**src/rtl/time_setter.sv**
```systemverilog
// time_setter: user set/adjust controller for the day/hour/minute counters.
//
// Walks the user through day -> hour -> minute fields using debounced
// single-cycle button pulses, edits shadow copies captured from the live
// counters, and commits all three fields with one parallel-load cycle.
// Counting is gated off while editing and during the commit cycle.
//
// Optional feature (compile-time macro TIME_SETTER_TIMEOUT_EN):
//   an inactivity counter aborts an edit session back to IDLE, without
//   loading, after TIMEOUT_CYCLES cycles with no button activity.

module time_setter #(
    parameter int unsigned DAY_MIN        = 1,
    parameter int unsigned DAY_MAX        = 7,
    parameter int unsigned HOUR_MAX       = 23,
    parameter int unsigned MIN_MAX        = 59,
    parameter int unsigned TIMEOUT_CYCLES = 1000
) (
    input  logic       clk,
    input  logic       clear_n,
    input  logic       btn_mode,
    input  logic       btn_inc,
    input  logic       btn_set,
    input  logic [2:0] cur_day,
    input  logic [4:0] cur_hour,
    input  logic [5:0] cur_min,
    output logic       day_load,
    output logic [2:0] day_data,
    output logic       hour_load,
    output logic [4:0] hour_data,
    output logic       min_load,
    output logic [5:0] min_data,
    output logic       count_en,
    output logic [1:0] field
);

    // Field limits narrowed to the bus widths they are compared against.
    localparam logic [2:0] DayMin  = 3'(DAY_MIN);
    localparam logic [2:0] DayMax  = 3'(DAY_MAX);
    localparam logic [4:0] HourMax = 5'(HOUR_MAX);
    localparam logic [5:0] MinMax  = 6'(MIN_MAX);

    // Elaboration-time sanity checks on the configuration.
    if (DAY_MIN > DAY_MAX || DAY_MAX > 7) begin : g_bad_day_range
        $error("time_setter: invalid DAY_MIN/DAY_MAX");
    end
    if (HOUR_MAX > 31 || MIN_MAX > 63) begin : g_bad_field_range
        $error("time_setter: HOUR_MAX/MIN_MAX do not fit the data buses");
    end
    if (TIMEOUT_CYCLES == 0 || TIMEOUT_CYCLES > 65536) begin : g_bad_timeout
        $error("time_setter: TIMEOUT_CYCLES must fit the 16-bit idle counter");
    end

    typedef enum logic [2:0] {
        StIdle,
        StEditDay,
        StEditHour,
        StEditMin,
        StCommit
    } state_e;

    state_e     state_q, state_d;
    logic [2:0] sh_day_q, sh_day_d;
    logic [4:0] sh_hour_q, sh_hour_d;
    logic [5:0] sh_min_q, sh_min_d;

    logic       load_q;
    logic       count_en_q;
    logic [1:0] field_q;

    logic       editing;
    logic       any_btn;
    logic       timeout_hit;

    // Wrapped increments; an out-of-range shadow snaps to the field minimum.
    logic [2:0] day_inc;
    logic [4:0] hour_inc;
    logic [5:0] min_inc;

    // Increment values for each shadow field.
    always_comb begin
        day_inc  = sh_day_q + 3'd1;
        hour_inc = sh_hour_q + 5'd1;
        min_inc  = sh_min_q + 6'd1;
        if (sh_day_q >= DayMax || sh_day_q < DayMin) begin
            day_inc = DayMin;
        end
        if (sh_hour_q >= HourMax) begin
            hour_inc = 5'd0;
        end
        if (sh_min_q >= MinMax) begin
            min_inc = 6'd0;
        end
    end

    assign editing = (state_q == StEditDay) || (state_q == StEditHour) ||
                     (state_q == StEditMin);
    assign any_btn = btn_mode | btn_inc | btn_set;

`ifdef TIME_SETTER_TIMEOUT_EN
    logic [15:0] idle_cnt_q, idle_cnt_d;

    // Inactivity counter: cleared by any button, runs only while editing.
    always_comb begin
        idle_cnt_d = idle_cnt_q;
        if (any_btn || !editing) begin
            idle_cnt_d = 16'd0;
        end else begin
            idle_cnt_d = idle_cnt_q + 16'd1;
        end
    end

    // Abort only on a quiet cycle; a pulse in the same cycle takes precedence.
    assign timeout_hit = editing && !any_btn &&
                         (idle_cnt_q == 16'(TIMEOUT_CYCLES - 1));

    // Inactivity counter register.
    always_ff @(posedge clk or negedge clear_n) begin
        if (!clear_n) begin
            idle_cnt_q <= 16'd0;
        end else begin
            idle_cnt_q <= idle_cnt_d;
        end
    end
`else
    assign timeout_hit = 1'b0;
`endif

    // Next-state and shadow update; button priority is set > mode > inc.
    always_comb begin
        state_d   = state_q;
        sh_day_d  = sh_day_q;
        sh_hour_d = sh_hour_q;
        sh_min_d  = sh_min_q;

        unique case (state_q)
            StIdle: begin
                // Entering edit snapshots the live counters into the shadows.
                if (btn_mode) begin
                    state_d   = StEditDay;
                    sh_day_d  = cur_day;
                    sh_hour_d = cur_hour;
                    sh_min_d  = cur_min;
                end
            end
            StEditDay: begin
                if (btn_set) begin
                    state_d = StCommit;
                end else if (btn_mode) begin
                    state_d = StEditHour;
                end else if (btn_inc) begin
                    sh_day_d = day_inc;
                end
            end
            StEditHour: begin
                if (btn_set) begin
                    state_d = StCommit;
                end else if (btn_mode) begin
                    state_d = StEditMin;
                end else if (btn_inc) begin
                    sh_hour_d = hour_inc;
                end
            end
            StEditMin: begin
                if (btn_set || btn_mode) begin
                    state_d = StCommit;
                end else if (btn_inc) begin
                    sh_min_d = min_inc;
                end
            end
            StCommit: begin
                state_d = StIdle;
            end
            default: begin
                state_d = StIdle;
            end
        endcase

        if (timeout_hit) begin
            state_d = StIdle;
        end
    end

    // State and shadow registers.
    always_ff @(posedge clk or negedge clear_n) begin
        if (!clear_n) begin
            state_q   <= StIdle;
            sh_day_q  <= DayMin;
            sh_hour_q <= 5'd0;
            sh_min_q  <= 6'd0;
        end else begin
            state_q   <= state_d;
            sh_day_q  <= sh_day_d;
            sh_hour_q <= sh_hour_d;
            sh_min_q  <= sh_min_d;
        end
    end

    // Registered outputs, decoded from the state being entered so they line
    // up with state_q in the following cycle.
    always_ff @(posedge clk or negedge clear_n) begin
        if (!clear_n) begin
            load_q     <= 1'b0;
            count_en_q <= 1'b1;
            field_q    <= 2'd0;
        end else begin
            load_q     <= (state_d == StCommit);
            count_en_q <= (state_d == StIdle);
            unique case (state_d)
                StEditDay:  field_q <= 2'd1;
                StEditHour: field_q <= 2'd2;
                StEditMin:  field_q <= 2'd3;
                default:    field_q <= 2'd0;
            endcase
        end
    end

    assign day_load  = load_q;
    assign hour_load = load_q;
    assign min_load  = load_q;
    assign day_data  = sh_day_q;
    assign hour_data = sh_hour_q;
    assign min_data  = sh_min_q;
    assign count_en  = count_en_q;
    assign field     = field_q;

endmodule

```
**config.mk**
```make
export PLATFORM = ihp-sg13g2
export DESIGN_NAME = time_setter
export DESIGN_NICKNAME = d
export VERILOG_FILES = /design/src/rtl/time_setter.sv
export SDC_FILE = /design/constraint.sdc
export NUM_CORES = 1
export LEC_CHECK = 0
export ABC_AREA = 1
export CAP_MARGIN = 20
export CORE_MARGIN = 25
export CORE_UTILIZATION = 42
export CTS_BUF_LIST = sg13g2_buf_2
export DETAILED_ROUTE_END_ITERATION = 6
export DONT_BUFFER_PORTS = 1
export PLACE_DENSITY = 0.58
export SYNTH_ARGS = -nofsm -noshare
export SYNTH_HDL_FRONTEND = slang
export SYNTH_SLANG_ARGS = --single-unit
export TNS_END_PERCENT = 50
```
**constraint.sdc**
```tcl
create_clock -name clk -period 1.64 [get_ports clk]
set_input_delay 0.164 -clock clk [delete_from_list [all_inputs] [get_ports clk]]
set_output_delay 0.164 -clock clk [all_outputs]
set_load 0.01 [all_outputs]
```
**ihp-sg13g2_excerpts/config.mk**
```make
# Some lines of ihp-sg13g2/config.mk
# A value set with ?= is a default, which the design's own settings replace.
export DONT_USE_CELLS += \
sg13g2_lgcp_1 \
sg13g2_sighold \
sg13g2_slgcp_1 \
sg13g2_dfrbp_2
export IO_PLACER_V ?= Metal2
export IO_PLACER_H ?= Metal3
export MIN_ROUTING_LAYER    ?= Metal2
export MAX_ROUTING_LAYER    ?= Metal5
```
**ihp-sg13g2_excerpts/tech.lef**
```lef
# Some lines of ihp-sg13g2/lef/sg13g2_tech.lef
LAYER Metal1
  TYPE ROUTING ;
  DIRECTION HORIZONTAL ;
  PITCH 0.42 ;
  WIDTH 0.16 ;
END Metal1
LAYER Metal2
  TYPE ROUTING ;
  DIRECTION VERTICAL ;
  PITCH 0.48 ;
  WIDTH 0.20 ;
END Metal2
LAYER Metal3
  TYPE ROUTING ;
  DIRECTION HORIZONTAL ;
  PITCH 0.42 ;
  WIDTH 0.20 ;
END Metal3
LAYER Metal4
  TYPE ROUTING ;
  DIRECTION VERTICAL ;
  PITCH 0.48 ;
  WIDTH 0.20 ;
END Metal4
LAYER Metal5
  TYPE ROUTING ;
  DIRECTION HORIZONTAL ;
  PITCH 0.42 ;
  WIDTH 0.20 ;
END Metal5
# Some lines of ihp-sg13g2/lef/sg13g2_stdcell.lef
SITE CoreSite
  CLASS CORE ;
  SIZE 0.48 BY 3.78 ;
END CoreSite
```
**ihp-sg13g2_excerpts/setRC.tcl**
```tcl
# Some lines of ihp-sg13g2/setRC.tcl
# Resistance in kohm and capacitance in pF, per um of wire. Final timing uses extracted values instead.
set_layer_rc -layer Metal2 -resistance 2.53519E-03 -capacitance 1.69121E-04
set_layer_rc -layer Metal3 -resistance 1.54329E-03 -capacitance 1.82832E-04
set_layer_rc -layer Metal4 -resistance 6.31424E-04 -capacitance 1.66454E-04
set_layer_rc -layer Metal5 -resistance 6.84051E-04 -capacitance 8.57431E-05
set_wire_rc -signal -resistance 2.07259E-03 -capacitance 1.73072E-04
set_wire_rc -clock -resistance 2.48603E-03 -capacitance 1.44812E-04
```
**ihp-sg13g2_excerpts/cells.lib**
```liberty
/* Parts of the Liberty data used for synthesis and timing (excerpt, values as in the source). It
   holds, for a selection of cell families, the type with the most total area after synthesis of the
   first run. Some cells of the worst setup path after synthesis of the first run are included. Some
   of that path's arcs have their delay table, in full. Other cells, attributes and tables are
   omitted. */
/* ihp-sg13g2/lib/sg13g2_stdcell_typ_1p20V_25C.lib */
library (sg13g2_stdcell_typ_1p20V_25C) {
  delay_model : table_lookup;
  capacitive_load_unit (1,pf);
  leakage_power_unit : "1pW";
  time_unit : "1ns";
  voltage_unit : "1V";
  nom_temperature : 25;
  nom_voltage : 1.2;
  operating_conditions (sg13g2_stdcell_typ_1p20V_25C) {
    process : 1;
    temperature : 25;
    voltage : 1.2;
  }
  lu_table_template (TIMING_DELAY_7x7ds1) {
    variable_1 : input_net_transition;
    variable_2 : total_output_net_capacitance;
  }
  cell (sg13g2_a21oi_1) {
    area : 9.072;
    cell_leakage_power : 114.477;
    pin (Y) {
      direction : "output";
      function : "!((A1*A2)+B1)";
    }
    pin (A1) {
      direction : "input";
      capacitance : 0.00301392;
      rise_capacitance : 0.00298592;
      fall_capacitance : 0.00304192;
    }
    pin (A2) {
      direction : "input";
      capacitance : 0.00304949;
      rise_capacitance : 0.00309582;
      fall_capacitance : 0.00300316;
    }
    pin (B1) {
      direction : "input";
      capacitance : 0.00287829;
      rise_capacitance : 0.0029488;
      fall_capacitance : 0.00280779;
    }
  }
  cell (sg13g2_dfrbpq_1) {
    area : 48.9888;
    cell_leakage_power : 510.516;
    pin (Q) {
      direction : "output";
      function : "IQ";
    }
    pin (CLK) {
      direction : "input";
      capacitance : 0.00276968;
      rise_capacitance : 0.00296935;
      fall_capacitance : 0.00253673;
    }
    pin (D) {
      direction : "input";
      capacitance : 0.00141962;
      rise_capacitance : 0.00140953;
      fall_capacitance : 0.00142972;
    }
    pin (RESET_B) {
      direction : "input";
      capacitance : 0.00508666;
      rise_capacitance : 0.00509659;
      fall_capacitance : 0.00507838;
    }
    ff (IQ,IQN) {
      clear : "RESET_B'";
      clocked_on : "CLK";
      next_state : "D";
    }
  }
  cell (sg13g2_inv_1) {
    area : 5.4432;
    pin (Y) {
      direction : "output";
      function : "!(A)";
      timing () {
        related_pin : "A";
        timing_sense : negative_unate;
        timing_type : combinational;
        cell_fall (TIMING_DELAY_7x7ds1) {
          index_1 ("0.0186, 0.0966, 0.174, 0.3294, 0.6408, 1.263, 2.5074");
          index_2 ("0.001, 0.0234, 0.039, 0.0648, 0.108, 0.18, 0.3");
          values ( \
            "0.0198838, 0.0721482, 0.106608, 0.163526, 0.258838, 0.417664, 0.68239", \
            "0.0396842, 0.11785, 0.155482, 0.21366, 0.309006, 0.467732, 0.732414", \
            "0.0504068, 0.151895, 0.196172, 0.259858, 0.357974, 0.517016, 0.781368", \
            "0.0639681, 0.20284, 0.259958, 0.33725, 0.447722, 0.613551, 0.87889", \
            "0.0825663, 0.278092, 0.355484, 0.457674, 0.59548, 0.788178, 1.07181", \
            "0.10692, 0.382434, 0.493138, 0.633677, 0.820791, 1.06594, 1.40599", \
            "0.138582, 0.518518, 0.678865, 0.883179, 1.1421, 1.4823, 1.92415" \
          );
        }
      }
    }
    pin (A) {
      direction : "input";
      capacitance : 0.00286745;
      rise_capacitance : 0.0029192;
      fall_capacitance : 0.00281571;
    }
  }
  cell (sg13g2_nand2_1) {
    area : 7.2576;
    cell_leakage_power : 81.2456;
    pin (Y) {
      direction : "output";
      function : "!(A*B)";
    }
    pin (A) {
      direction : "input";
      capacitance : 0.00288593;
      rise_capacitance : 0.00292764;
      fall_capacitance : 0.00284422;
    }
    pin (B) {
      direction : "input";
      capacitance : 0.00297812;
      rise_capacitance : 0.00309603;
      fall_capacitance : 0.0028602;
    }
  }
  cell (sg13g2_nand3_1) {
    area : 9.072;
    pin (Y) {
      direction : "output";
      function : "!(A*B*C)";
      timing () {
        related_pin : "A";
        timing_sense : negative_unate;
        timing_type : combinational;
        cell_rise (TIMING_DELAY_7x7ds1) {
          index_1 ("0.0186, 0.0966, 0.174, 0.3294, 0.6408, 1.263, 2.5074");
          index_2 ("0.001, 0.0234, 0.039, 0.0648, 0.108, 0.18, 0.3");
          values ( \
            "0.0256186, 0.0893872, 0.132626, 0.204086, 0.323584, 0.523091, 0.854981", \
            "0.0492942, 0.132368, 0.176997, 0.248766, 0.368561, 0.568178, 0.900278", \
            "0.0610425, 0.166523, 0.216295, 0.290763, 0.410918, 0.610094, 0.942383", \
            "0.0764684, 0.219743, 0.282208, 0.3685, 0.496372, 0.6983, 1.03041", \
            "0.093772, 0.296743, 0.380926, 0.493789, 0.64748, 0.868578, 1.20932", \
            "0.109851, 0.394886, 0.516224, 0.669968, 0.874703, 1.14801, 1.53438", \
            "0.116703, 0.512206, 0.685813, 0.909425, 1.19502, 1.56868, 2.06045" \
          );
        }
      }
    }
    pin (A) {
      direction : "input";
      capacitance : 0.00287977;
      rise_capacitance : 0.00291574;
      fall_capacitance : 0.0028438;
    }
    pin (B) {
      direction : "input";
      capacitance : 0.00300949;
      rise_capacitance : 0.00311491;
      fall_capacitance : 0.00290407;
    }
    pin (C) {
      direction : "input";
      capacitance : 0.00297917;
      rise_capacitance : 0.00310025;
      fall_capacitance : 0.00285809;
    }
  }
  cell (sg13g2_nor2_1) {
    area : 7.2576;
    cell_leakage_power : 82.9235;
    pin (Y) {
      direction : "output";
      function : "!(A+B)";
    }
    pin (A) {
      direction : "input";
      capacitance : 0.00304068;
      rise_capacitance : 0.00301218;
      fall_capacitance : 0.00306918;
    }
    pin (B) {
      direction : "input";
      capacitance : 0.00291906;
      rise_capacitance : 0.00299277;
      fall_capacitance : 0.00284534;
    }
  }
  cell (sg13g2_nor2b_2) {
    area : 12.7008;
    pin (Y) {
      direction : "output";
      function : "!(A+!B_N)";
      timing () {
        related_pin : "A";
        timing_sense : negative_unate;
        timing_type : combinational;
        cell_rise (TIMING_DELAY_7x7ds1) {
          index_1 ("0.0186, 0.0966, 0.174, 0.3294, 0.6408, 1.263, 2.5074");
          index_2 ("0.001, 0.0468, 0.078, 0.1296, 0.216, 0.36, 0.6");
          values ( \
            "0.0307219, 0.166918, 0.257092, 0.405377, 0.653767, 1.06762, 1.75655", \
            "0.0513053, 0.202243, 0.292557, 0.441398, 0.690123, 1.10406, 1.79484", \
            "0.0617032, 0.235822, 0.327424, 0.476224, 0.724669, 1.13937, 1.82792", \
            "0.0761514, 0.293664, 0.394833, 0.548381, 0.797729, 1.21153, 1.90119", \
            "0.0947806, 0.380969, 0.505954, 0.681406, 0.944173, 1.36145, 2.05083", \
            "0.118572, 0.500238, 0.662401, 0.883606, 1.19224, 1.64553, 2.34493", \
            "0.148311, 0.654464, 0.874507, 1.16672, 1.56439, 2.11179, 2.89584" \
          );
        }
      }
    }
    pin (A) {
      direction : "input";
      capacitance : 0.00567165;
      rise_capacitance : 0.00582798;
      fall_capacitance : 0.00551533;
    }
    pin (B_N) {
      direction : "input";
      capacitance : 0.00268047;
      rise_capacitance : 0.00272502;
      fall_capacitance : 0.00263592;
    }
  }
}
```
# Yosys cells after proc, flatten, opt, wreduce, memory -nomap -nowiden
# Cells that the tools add are included.
[op_classes]
n_addsub = 3
n_reduce_logical = 10
n_eq_ne = 16
order_cmp = 4
n_mux = 25
[ops]
columns = ["cell", "n"]
rows = [
  ["two-way mux 3 bit", 11],
  ["two-way mux 5 bit", 5],
  ["two-way mux 6 bit", 4],
  ["inequality test 2 bit, second input constant", 9],
  ["equality test 3 x 2 -> 1 bit, second input constant", 4],
  ["one-hot mux 3 bit (4 select lines)", 1],
  ["one-hot mux 6 bit (2 select lines)", 1],
  ["one-hot mux 5 bit (2 select lines)", 1],
  ["AND reduction 5 bit", 2],
  ["adder 6 x 1 -> 6 bit, second input constant", 1],
  ["equality test 3 x 1 -> 1 bit, second input constant", 2],
  [">= comparator 6 bit, second input constant", 1],
  ["zero test 3 bit", 2],
  ["one-hot mux 2 bit (3 select lines)", 1],
  ["one-hot mux 3 bit (2 select lines)", 1],
  ["nonzero test 2 bit", 3],
  ["adder 5 x 1 -> 5 bit, second input constant", 1],
  [">= comparator 5 bit, second input constant", 1],
  ["AND reduction 4 bit", 1],
  ["adder 3 x 1 -> 3 bit, second input constant", 1],
  ["equality test 3 bit, second input constant", 1],
  [">= comparator 3 bit, second input constant", 1],
  ["less-than comparator 3 x 1 -> 1 bit, second input constant", 1],
  ["logical OR 1 bit", 2],
]
[word_totals]
inputBits = 19
register_bits = 21

# Logic depth before layout (Yosys ltp)
# Gate-level depths: netlist of the first run.
[logic_depth]
word_depth = 7
mapped_depth = 9
ltp_nobuf = 8

# Worst setup path after synthesis of the first run
# OpenSTA, ideal clock, no wires.
[synth_path]
kind = "reg2reg"
startpoint = "register, netlist name day_load"
endpoint = "register sh_min_q[3], in the netlist min_data[3]"
t_arrival_ns = 0.856
required_time_ns = 1.520
setup_ns = 0.120
synth_period_minus_slack_ns = 0.976
slack_ns = 0.664
n_path_buf = 1
stages_incl_launch_ff = 10
path_cell_list = "dfrbpq_1 -> inv_1 -> nand3_1 -> buf_4 -> nor2_1 -> nor2b_2 -> nand2_2 -> inv_2 -> nor2_1 -> nor2_1"
[synth_rtl]
columns = ["item", "line", "source"]
rows = [
  ["to (signal assigned)", "195", "sh_min_q <= sh_min_d;"],
  ["to (decl)", "65", "logic [5:0] sh_min_q, sh_min_d;"],
]

# Worst setup path after layout of the first run
[layout_path]
startpoint = "register state_q[1]"
endpoint = "register sh_min_q[4], in the netlist min_data[4]"
[layout_via]
elab_chain_len = 3
word_cells_on_any_way = 8
cone_classes = "4 x eq/ne; 1 x mux; 3 x reduce/logical"
[layout_rtl]
columns = ["item", "line", "source"]
rows = [
  ["from (decl)", "62", "state_e state_q, state_d;"],
  ["from (signal assigned)", "187", "state_q <= StIdle;"],
  ["from (signal assigned)", "192", "state_q <= state_d;"],
  ["equality test 3 x 2 -> 1 bit or zero test 3 bit (tied branches)", "136", "unique case (state_q)"],
  ["inequality test 2 bit (no source line) or nonzero test 2 bit (tied branches)", "n/a", ""],
  ["AND reduction 4 bit (no source line)", "n/a", ""],
]
# Parallel ways exist; a longest one is shown, timed or not.
# A chain may end at the register's enable or synchronous reset.

# Use of the excerpt's cells after synthesis of the first run
[synth_cell_usage]
columns = ["cell_type", "n", "total_area_um2"]
rows = [
  ["dfrbpq_1", 18, 881.8],
  ["nand2_1", 48, 348.4],
  ["a21oi_1", 14, 127.0],
  ["nor2_1", 17, 123.4],
  ["nand3_1", 13, 117.9],
  ["inv_1", 14, 76.2],
  ["nor2b_2", 1, 12.7],
  ["other types (16)", 46, 479.0],
  ["total", 171, 2166.4],
]

# Worst setup path after synthesis of the first run, arc by arc
# OpenSTA, ideal clock, no wires.
[synth_path_start]
kind = "reg2reg"
launch_clk_at_ns = 0.0000
[synth_path_arcs]
columns = ["cell_type", "arc", "edge_in_out", "input_slew_ns", "fanout", "output_load_pF", "arc_delay_ns", "out_arrival_ns"]
rows = [
  ["dfrbpq_1", "CLK->Q", "rise->rise", 0.0000, 9, 0.0380, 0.2529, 0.2529],
  ["inv_1", "A->Y", "rise->fall", 0.1614, 3, 0.0088, 0.0828, 0.3357],
  ["nand3_1", "A->Y", "fall->rise", 0.0592, 1, 0.0039, 0.0474, 0.3831],
  ["buf_4", "A->X", "rise->rise", 0.0532, 9, 0.0293, 0.1127, 0.4957],
  ["nor2_1", "B->Y", "rise->fall", 0.0472, 2, 0.0083, 0.0496, 0.5454],
  ["nor2b_2", "A->Y", "fall->rise", 0.0486, 3, 0.0122, 0.0733, 0.6186],
  ["nand2_2", "B->Y", "rise->fall", 0.0723, 6, 0.0198, 0.0945, 0.7132],
  ["inv_2", "A->Y", "fall->rise", 0.0772, 5, 0.0154, 0.0569, 0.7700],
  ["nor2_1", "B->Y", "rise->fall", 0.0483, 1, 0.0031, 0.0357, 0.8057],
  ["nor2_1", "A->Y", "fall->rise", 0.0379, 1, 0.0014, 0.0502, 0.8560],
]
[synth_capture]
t_arrival_ns = 0.8560
required_time_ns = 1.5202
slack_ns = 0.6642

==> results of run 1 <==
worst register-to-register path, stage delays in order (launching register included):
cell and delay, ns:
dfrbpq_1 0.31, nand3_1 0.17, buf_1 0.17, a21oi_2 0.14
nor2b_1 0.13, nor2_1 0.05, nor2b_1 0.05
cell type report:
type	count	area, um^2	area share, %
timing repair buffer	3	21.8	0.983
multi-input combinational	133	1150	52.1
sequential	18	882	39.8
inverter	17	102	4.59
clock buffer	5	45.4	2.05
clock inverter	2	10.9	0.491
flip-flops by register name, indices dropped and copies added (netlist names):
signal / flops
field: 1
day_load: 1
count_en: 1
day_data: 3
state_q: 1
min_data: 6
hour_data: 5
per-layer routing:
layer	vias up	track usage, %	part of all wire [%]
Metal2	476	11.2	54
Metal1	571	-	-
Metal3	8	6.89	45
Metal4	0	0	0.51
Metal5	-	0	0
layout by cell type, fill, tap and decap left out, drive strengths merged:
master  netlist  final
nand2        53     53
inv          17     19
dfrbpq       18     18
nor2         17     17
a21oi        15     15
nand3        13     13
nor2b        13     13
buf           3      8
o21ai         7      7
nand2b        4      4
nor3          3      3
nand3b        2      2
xnor2         2      2
xor2          2      2
a22oi         1      1
nand4         1      1
power by group through the flow:
stage / clock network (mW) / logic [mW] / registers (mW)
3_5_place_dp: 0 / 0.650 / 1.10
3_3_place_gp: 0 / 0.635 / 1.10
2_1_floorplan: 0 / 0.534 / 1.04
6_report: 0.166 / 0.650 / 1.08
4_1_cts: 0.172 / 0.655 / 1.09
5_1_grt: 0.192 / 0.747 / 1.11
per-stage QoR:
step	setup slack [ns]	hold WS, ns	utilization, %	std cells
final	0.488	0.0635	45.8	178
after global routing	0.347	0.0415	45.8	178
after CTS	0.475	0.0679	45.8	178
after detailed placement	0.521	0.276	44.7	171
after global placement	0.547	0.275	44.7	171
after floorplan	0.664	0.261	-	171
worst max path at each step:
stage | slack, ns | cells after the start | startpoint | end
floorplan | 0.66 | 9 | day_load | min_data[3]
global placement | 0.55 | 7 | state_q[1] | hour_data[0]
detailed placement | 0.52 | 7 | state_q[1] | hour_data[2]
CTS | 0.47 | 6 | state_q[1] | min_data[4]
global route | 0.35 | 6 | state_q[1] | min_data[4]
finish | 0.49 | 6 | state_q[1] | min_data[4]
kinds of logic after synthesis:
| logic type | count (synthesis) |
|---|---|
| buf+inv | 20 |
| simple gates | 106 |
| flops | 18 |
| compound gates | 23 |
| xor+xnor | 4 |
==> flow_summary.ini, run 1 <==
[setup_path]
worstRegToRegCells = 6
r2r_end = min_data[4]
path_buf_inv = 1
r2r-start = state_q[1]
slowest_delay_ns = 0.31
start_kind = flop
critical_path_class = flop to flop
setup.worst_path.end_class = flop
reg2reg_slack_ns = 0.49
critPathArrivalTime_ns = 1.21
cp.required_ns = 1.70
cp_common_cell = nor2b_1
critical_path.cell_chain = nand3_1 > buf_1 > a21oi_2 > nor2b_1 > nor2_1 > nor2b_1
crit_fanout = 7
crit_slowest_cell = dfrbpq_1
crit_family = simple AND/OR/NAND/NOR gates

[layout]
final_layout_size_suffix_gt1_share_pct = 9.55
syn_to_final_growth_pct = 2.26
n_antenna_cell = 0
final_area_mm2 = 0.00222
n_fill_cell = 320
fin_nets = 197

[run]
drv_cap = 0

[pwr]
power_mw = 1.89
p_clk_share_pct = 8.8
peakVddDrop_mv = 4.05
p_comb_share_pct = 34.3
p_leak_nw = 167
power.internal_mw = 1.20
pwr_density_cell_mw_per_mm2 = 854
sw_frac_of_total_pct = 36.4
seqPwrFrac_pct = 56.9
power.switching_uw = 688

[route]
drt_pass1_iterations = 4
drt.antenna.violating_nets = 0
metal2_length_um = 2440
wl_per_cell_um = 25.3
drc = 0
wl_metal3_um = 2030
routed_wl_um = 4500
via_per_inst = 5.93
vias = 1055
drtIter0Drc = 105
wl_metal4_um = 23

[cts]
cts_buffers = 5
ctsRootBufferMaster = buf_2
ctsLongestPathBuffers = 2
clkTransAtPathRegs_ns = 0.06
htree_levels = 2
cts_tree = built
ctsHoldBuffers = 0
post-cts-setup-buffer-count = 0
clock_latency_ns = 0.19
cts.sinks = 18
ctsResizeCount = 0

[yosys]
synth_comb_area_leader = simple AND/OR/NAND/NOR gates
synthXorXnorAreaFrac_pct = 2.68
synth_compound_area_share_pct = 9.96
synth_mux_area_share_pct = 0
syn_nets = 190
netlist_instances = 171
synthTopCellsByArea = dfrbpq_1, nand2_1, a21oi_1
avgSynthCellArea_um2 = 12.7
ys_types = 23
synth_common_cells = nand2_1, dfrbpq_1, nor2_1
yosysSeqAreaShare_pct = 40.7
synth_top_flop_cell = dfrbpq_1
syn_area_mm2 = 0.00217
ys_warn_count = 1
synth.most_common_cell = nand2_1
synthSimpleGateAreaFrac_pct = 40.6
synth_top_cell_by_area = dfrbpq_1
synth-seq-cells = 18
synth_top_area_share_pct = 40.7

[place]
dpl-instance-area_mm2 = 0.00216
port_buffers = 0
gp_congestion = 0.496
post-dp-hpwl_um = 3620

[floorplanning]
die_y_um = 122
dieArea_mm2 = 0.0148
num_rows = 18
nWellTaps = 0
io_pins = 39
core-area_mm2 = 0.00483
die_w_um = 122
initial_core_util_pct = 44.8

[sta]
final.min_clock_period_ns = 1.15
drv_fanout = 0
worstMarginPinSlew_ns = 0.305
finClkSkew_ns = 0.0134
finalSetupTns_ns = 0
finalSetupViolations = 0
min_period_over_period_pct = 70.2
relSlewSlack_pct = 87.9
drv_slew = 0
fmax_mhz = 868
rsz0062_at_grt = false
finalHoldViolations = 0

[global_route]
grt_pass1_wl_um = 6910
track_usage_pct = 4.39
grt_start_max_net_pins = 19
overflow = 0
first_global_vias = 1046
antenna_found_initial = 0

[worst_hold_path]
hold_path.class = input pin to async pin

[run_status]
status = finished clean
(Power assumes the default switching activity.)
==> inputs of run 2 (changes only) <==
==> constraint.sdc (replaced) <==
create_clock -name clk -period 1.1 [get_ports clk]
set_input_delay 0.11 -clock clk [delete_from_list [all_inputs] [get_ports clk]]
set_output_delay 0.11 -clock clk [all_outputs]
set_load 0.01 [all_outputs]
==> run 2 against run 1 <==
First-iteration DRC count rose by 14%. Sequential power rose by 43%. Routed wire length rose by 1.4%. Critical path type unchanged. Largest power group unchanged.
==> flow_summary.ini, run 2 (same netlist as run 1, synthesis figures left out) <==
[sta]
min_period_over_period_pct = 94.3
holdWs_ns = 0.0145
final.min_clock_period_ns = 1.04
finalSetupViolations = 0
finalWorstSetupSlack_ns = 0.0624
drv_slew = 0
finalHoldViolations = 0
relSlewSlack_pct = 93.3
finalSetupTns_ns = 0
finClkSkew_ns = 0.00738
fmax_mhz = 964
drv_fanout = 0
worstMarginPinSlew_ns = 0.168

[setup_path]
worstRegToRegCells = 6
crit_fanout = 6
r2r-start = state_q[1]
critical_path_class = flop to flop
r2r_end = day_data[1]
reg2reg_slack_ns = 0.06
setup.worst_path.end_class = flop
critPathArrivalTime_ns = 1.10
start_kind = flop
cp.required_ns = 1.16

[cts]
ctsLongestPathBuffers = 2
ctsRootBufferMaster = buf_2
cts_tree = built
cts.sinks = 18
cts_buffers = 5
htree_levels = 2
clock_latency_ns = 0.19
clkTransAtPathRegs_ns = 0.06

[route]
via_per_inst = 5.85
metal2_length_um = 2500
routed_wl_um = 4560
highest_layer = Metal4
drtIter0Drc = 120
drt_pass1_iterations = 4
drt.antenna.violating_nets = 0
vias = 1105
wl_per_cell_um = 24.1
wl_metal3_um = 1970
drc = 0
wl_metal4_um = 84

[floorplanning]
io_pins = 39
die_y_um = 122
nWellTaps = 0
die_w_um = 122
core-area_mm2 = 0.00483
num_rows = 18
dieArea_mm2 = 0.0148
initial_core_util_pct = 44.8

[layout]
syn_to_final_growth_pct = 7.29
final_layout_size_suffix_gt1_share_pct = 11.6
final_cell_mix = nand2_1, nor2_1, dfrbpq_1
final_util_pct = 48.1
final_area_mm2 = 0.00232
stdcell_count = 189
fin_nets = 208
n_antenna_cell = 0
largest_reg_flops = 6
final_common_cell = nand2_1

[place]
port_buffers = 0
dpl-instance-area_mm2 = 0.00222
place_inst = 179
dp_worst_setup_slack_ns = 0.0552
gp_congestion = 0.513
post-dp-hpwl_um = 3680

[pwr]
pwr_density_cell_mw_per_mm2 = 1260
power_mw = 2.93
peakVddDrop_mv = 26.3
p_leak_nw = 162

[global_route]
grt_pass1_wl_um = 6970
first_global_vias = 1089
track_usage_pct = 4.39
antenna_found_initial = 0
grt_start_max_net_pins = 19
overflow = 0

[run_status]
status = finished clean

[run]
drv_cap = 0

[worst_hold_path]
hold_path.class = input pin to async pin
[run 2: cell count changes in the layout (fill, tap and decap cells not counted)]
cell / before / now
dfrbpq_1: 18 / 17
dfrbpq_2: 0 / 1
buf_2: 5 / 7
buf_4: 0 / 1
buf_8: 0 / 1
buf_1: 3 / 10
[run 2: how the worst max path moves through the flow]
stage	slack (ns)	from	endpoint
final	0.06	state_q[1]	day_data[1]
after global routing	-0.02	state_q[1]	day_data[1]
after CTS	0.04	state_q[1]	day_data[1]
after detailed placement	0.06	state_q[1]	day_data[1]
after global placement	0.07	state_q[1]	count_en
after floorplan	0.12	day_load	min_data[3]
[run 2: power by group]
part	internal, mW	switching (mW)
clock network	0.0958	0.146
logic	0.471	0.685
registers	1.32	0.217
total	1.89	1.05
[run 2: routing by layer]
metal,vias up,GRT usage [%]
Metal3,22,6.75
Metal5,-,0
Metal2,487,11.3
Metal1,596,-
Metal4,0,0
[run 2: worst max-delay path: stages (launching register included)]
cell and delay [ns]:
dfrbpq_1 0.25, nor2_1 0.14, nand3_1 0.13, o21ai_1 0.14, buf_2 0.14, nand2_1 0.07, o21ai_1 0.04
[run 2: area by class of cell]
| type | instances | area (um^2) |
|---|---|---|
| Clock inverter | 2 | 10.9 |
| Clock buffer | 5 | 45.4 |
| Multi-Input combinational cell | 133 | 1150 |
| Sequential cell | 18 | 884 |
| Inverter | 17 | 102 |
| Fill cell | 316 | 2510 |
| Timing Repair Buffer | 14 | 129 |
[run 2: what timing repair did]
| item | in CTS | in global routing |
|---|---|---|
| endpoints found under the setup margin | 0 | 16 |
| gates resized for setup | 0 | 2 |
| hold buffers | 0 | 0 |
| setup buffers | 0 | 3 |
| hold endpoints to repair | 0 | 0 |
==> inputs of run 3 (changes only) <==
--- a/config.mk
+++ b/config.mk
@@ -12,6 +12,7 @@
 export CTS_BUF_LIST = sg13g2_buf_2
 export DETAILED_ROUTE_END_ITERATION = 6
 export DONT_BUFFER_PORTS = 1
+export HOLD_SLACK_MARGIN = 0.15
 export PLACE_DENSITY = 0.58
 export SYNTH_ARGS = -nofsm -noshare
 export SYNTH_HDL_FRONTEND = slang
==> run 3 against run 2 <==
Worst hold slack improved by 0.16 ns. Fmax rose by 0.99%. Count of clock-buffer cells in the layout did not move. First-iteration DRC count increased by 43%.
==> flow_summary.ini, run 3 (same netlist as run 1, synthesis figures left out) <==
[run_status]
status = finished clean

[route]
wl_metal3_um = 2000
drtIter0Drc = 172
drt.antenna.violating_nets = 0
wl_metal4_um = 135
via_per_inst = 5.59
vias = 1169
metal2_length_um = 2710
wl_per_cell_um = 23.2
drt_pass1_iterations = 4
routed_wl_um = 4850
drc = 0

[cts]
cts_tree = built
cts.sinks = 18
htree_levels = 2
ctsLongestPathBuffers = 2
clkTransAtPathRegs_ns = 0.06
ctsRootBufferMaster = buf_2
clock_latency_ns = 0.19
cts_buffers = 5

[global_route]
first_global_vias = 1165
overflow = 0
grt_start_max_net_pins = 19
antenna_found_initial = 0
track_usage_pct = 4.64
grt_pass1_wl_um = 7420

[place]
port_buffers = 0
gp_congestion = 0.513
post-dp-hpwl_um = 3680

[layout]
n_antenna_cell = 0
fin_nets = 228
final_layout_size_suffix_gt1_share_pct = 11.0
syn_to_final_growth_pct = 21.2
final_util_pct = 54.3
largest_reg_flops = 6
final_cell_mix = nand2_1, nor2_1, dfrbpq_1, dlygate4sd3_1, inv_1
final_common_cell = nand2_1

[run]
drv_cap = 0

[sta]
fmax_mhz = 973
finalSetupTns_ns = 0
finalSetupViolations = 0
relSlewSlack_pct = 91.1
min_period_over_period_pct = 93.4
holdWs_ns = 0.178
worstMarginPinSlew_ns = 0.222
final.min_clock_period_ns = 1.03
finClkSkew_ns = 0.00738
drv_fanout = 0
drv_slew = 0
finalHoldViolations = 0

[floorplanning]
die_w_um = 122
core-area_mm2 = 0.00483
die_y_um = 122
num_rows = 18
io_pins = 39
dieArea_mm2 = 0.0148
initial_core_util_pct = 44.8
nWellTaps = 0

[setup_path]
start_kind = flop
critPathArrivalTime_ns = 1.09
critical_path_class = flop to flop
setup.worst_path.end_class = flop
crit_fanout = 6
cp.required_ns = 1.16

[worst_hold_path]
hold_path.class = input pin to flop

[pwr]
p_leak_nw = 149
power_mw = 2.99
peakVddDrop_mv = 10.9
pwr_density_cell_mw_per_mm2 = 1140
-- run 3: path summary, 6_finish.rpt --
kind	startpoint	endpoint	slack, ns	depth (start not counted)
setup / recovery	state_q[1]	day_data[1]	0.07	6
hold / removal	btn_set	field[0]	0.18	3
setup reg to reg	state_q[1]	day_data[1]	0.07	6
hold reg to reg	min_data[5]	min_data[5]	0.35	2
max in group asynchronous	clear_n	min_data[0]	0.15	3
min in group asynchronous	clear_n	min_data[5]	0.48	1
-- run 3: critical path: stages, from the launching register on --
cell	delay, ns
dfrbpq_1	0.25
nor2_1	0.14
nand3_1	0.12
o21ai_1	0.14
buf_2	0.14
nand2_1	0.07
o21ai_1	0.04
-- run 3: repair_timing --
item                       4_1_cts  5_1_grt
setup buffers                    0        4
setup endpoints to repair        0       24
hold endpoints to repair        34        1
hold buffers                    16        1
resized for setup                0        3
-- run 3: power by group --
group,switching [mW],total [mW],internal [mW]
registers,0.223,1.54,1.32
clock network,0.148,0.244,0.0959
logic,0.703,1.21,0.507
-- run 3: routing by layer --
layer   vias up  global-route usage (%)  part of all wire, %
Metal4        2                  0.0970                  2.8
Metal3       31                    6.87                   41
Metal5        -                       0                0.062
Metal2      501                    12.3                   56
Metal1      635                       -                    -
-- run 3: layout make-up --
class	count	area (um^2)
Fill cell	299	2210
Multi-Input combinational cell	133	1150
Sequential cell	18	884
Timing Repair Buffer	34	430
Inverter	17	102
Clock buffer	5	45.4
Clock inverter	2	10.9
-- run 3: metrics by stage --
step / instance area [um^2] / worst slack [ns] / std cells
after floorplan: 2170 / 0.124 / 171
after global placement: 2220 / 0.0729 / 179
after detailed placement: 2220 / 0.0552 / 179
after CTS: 2540 / 0.0395 / 202
after global routing: 2630 / -0.0185 / 209
final: 2630 / 0.0726 / 209
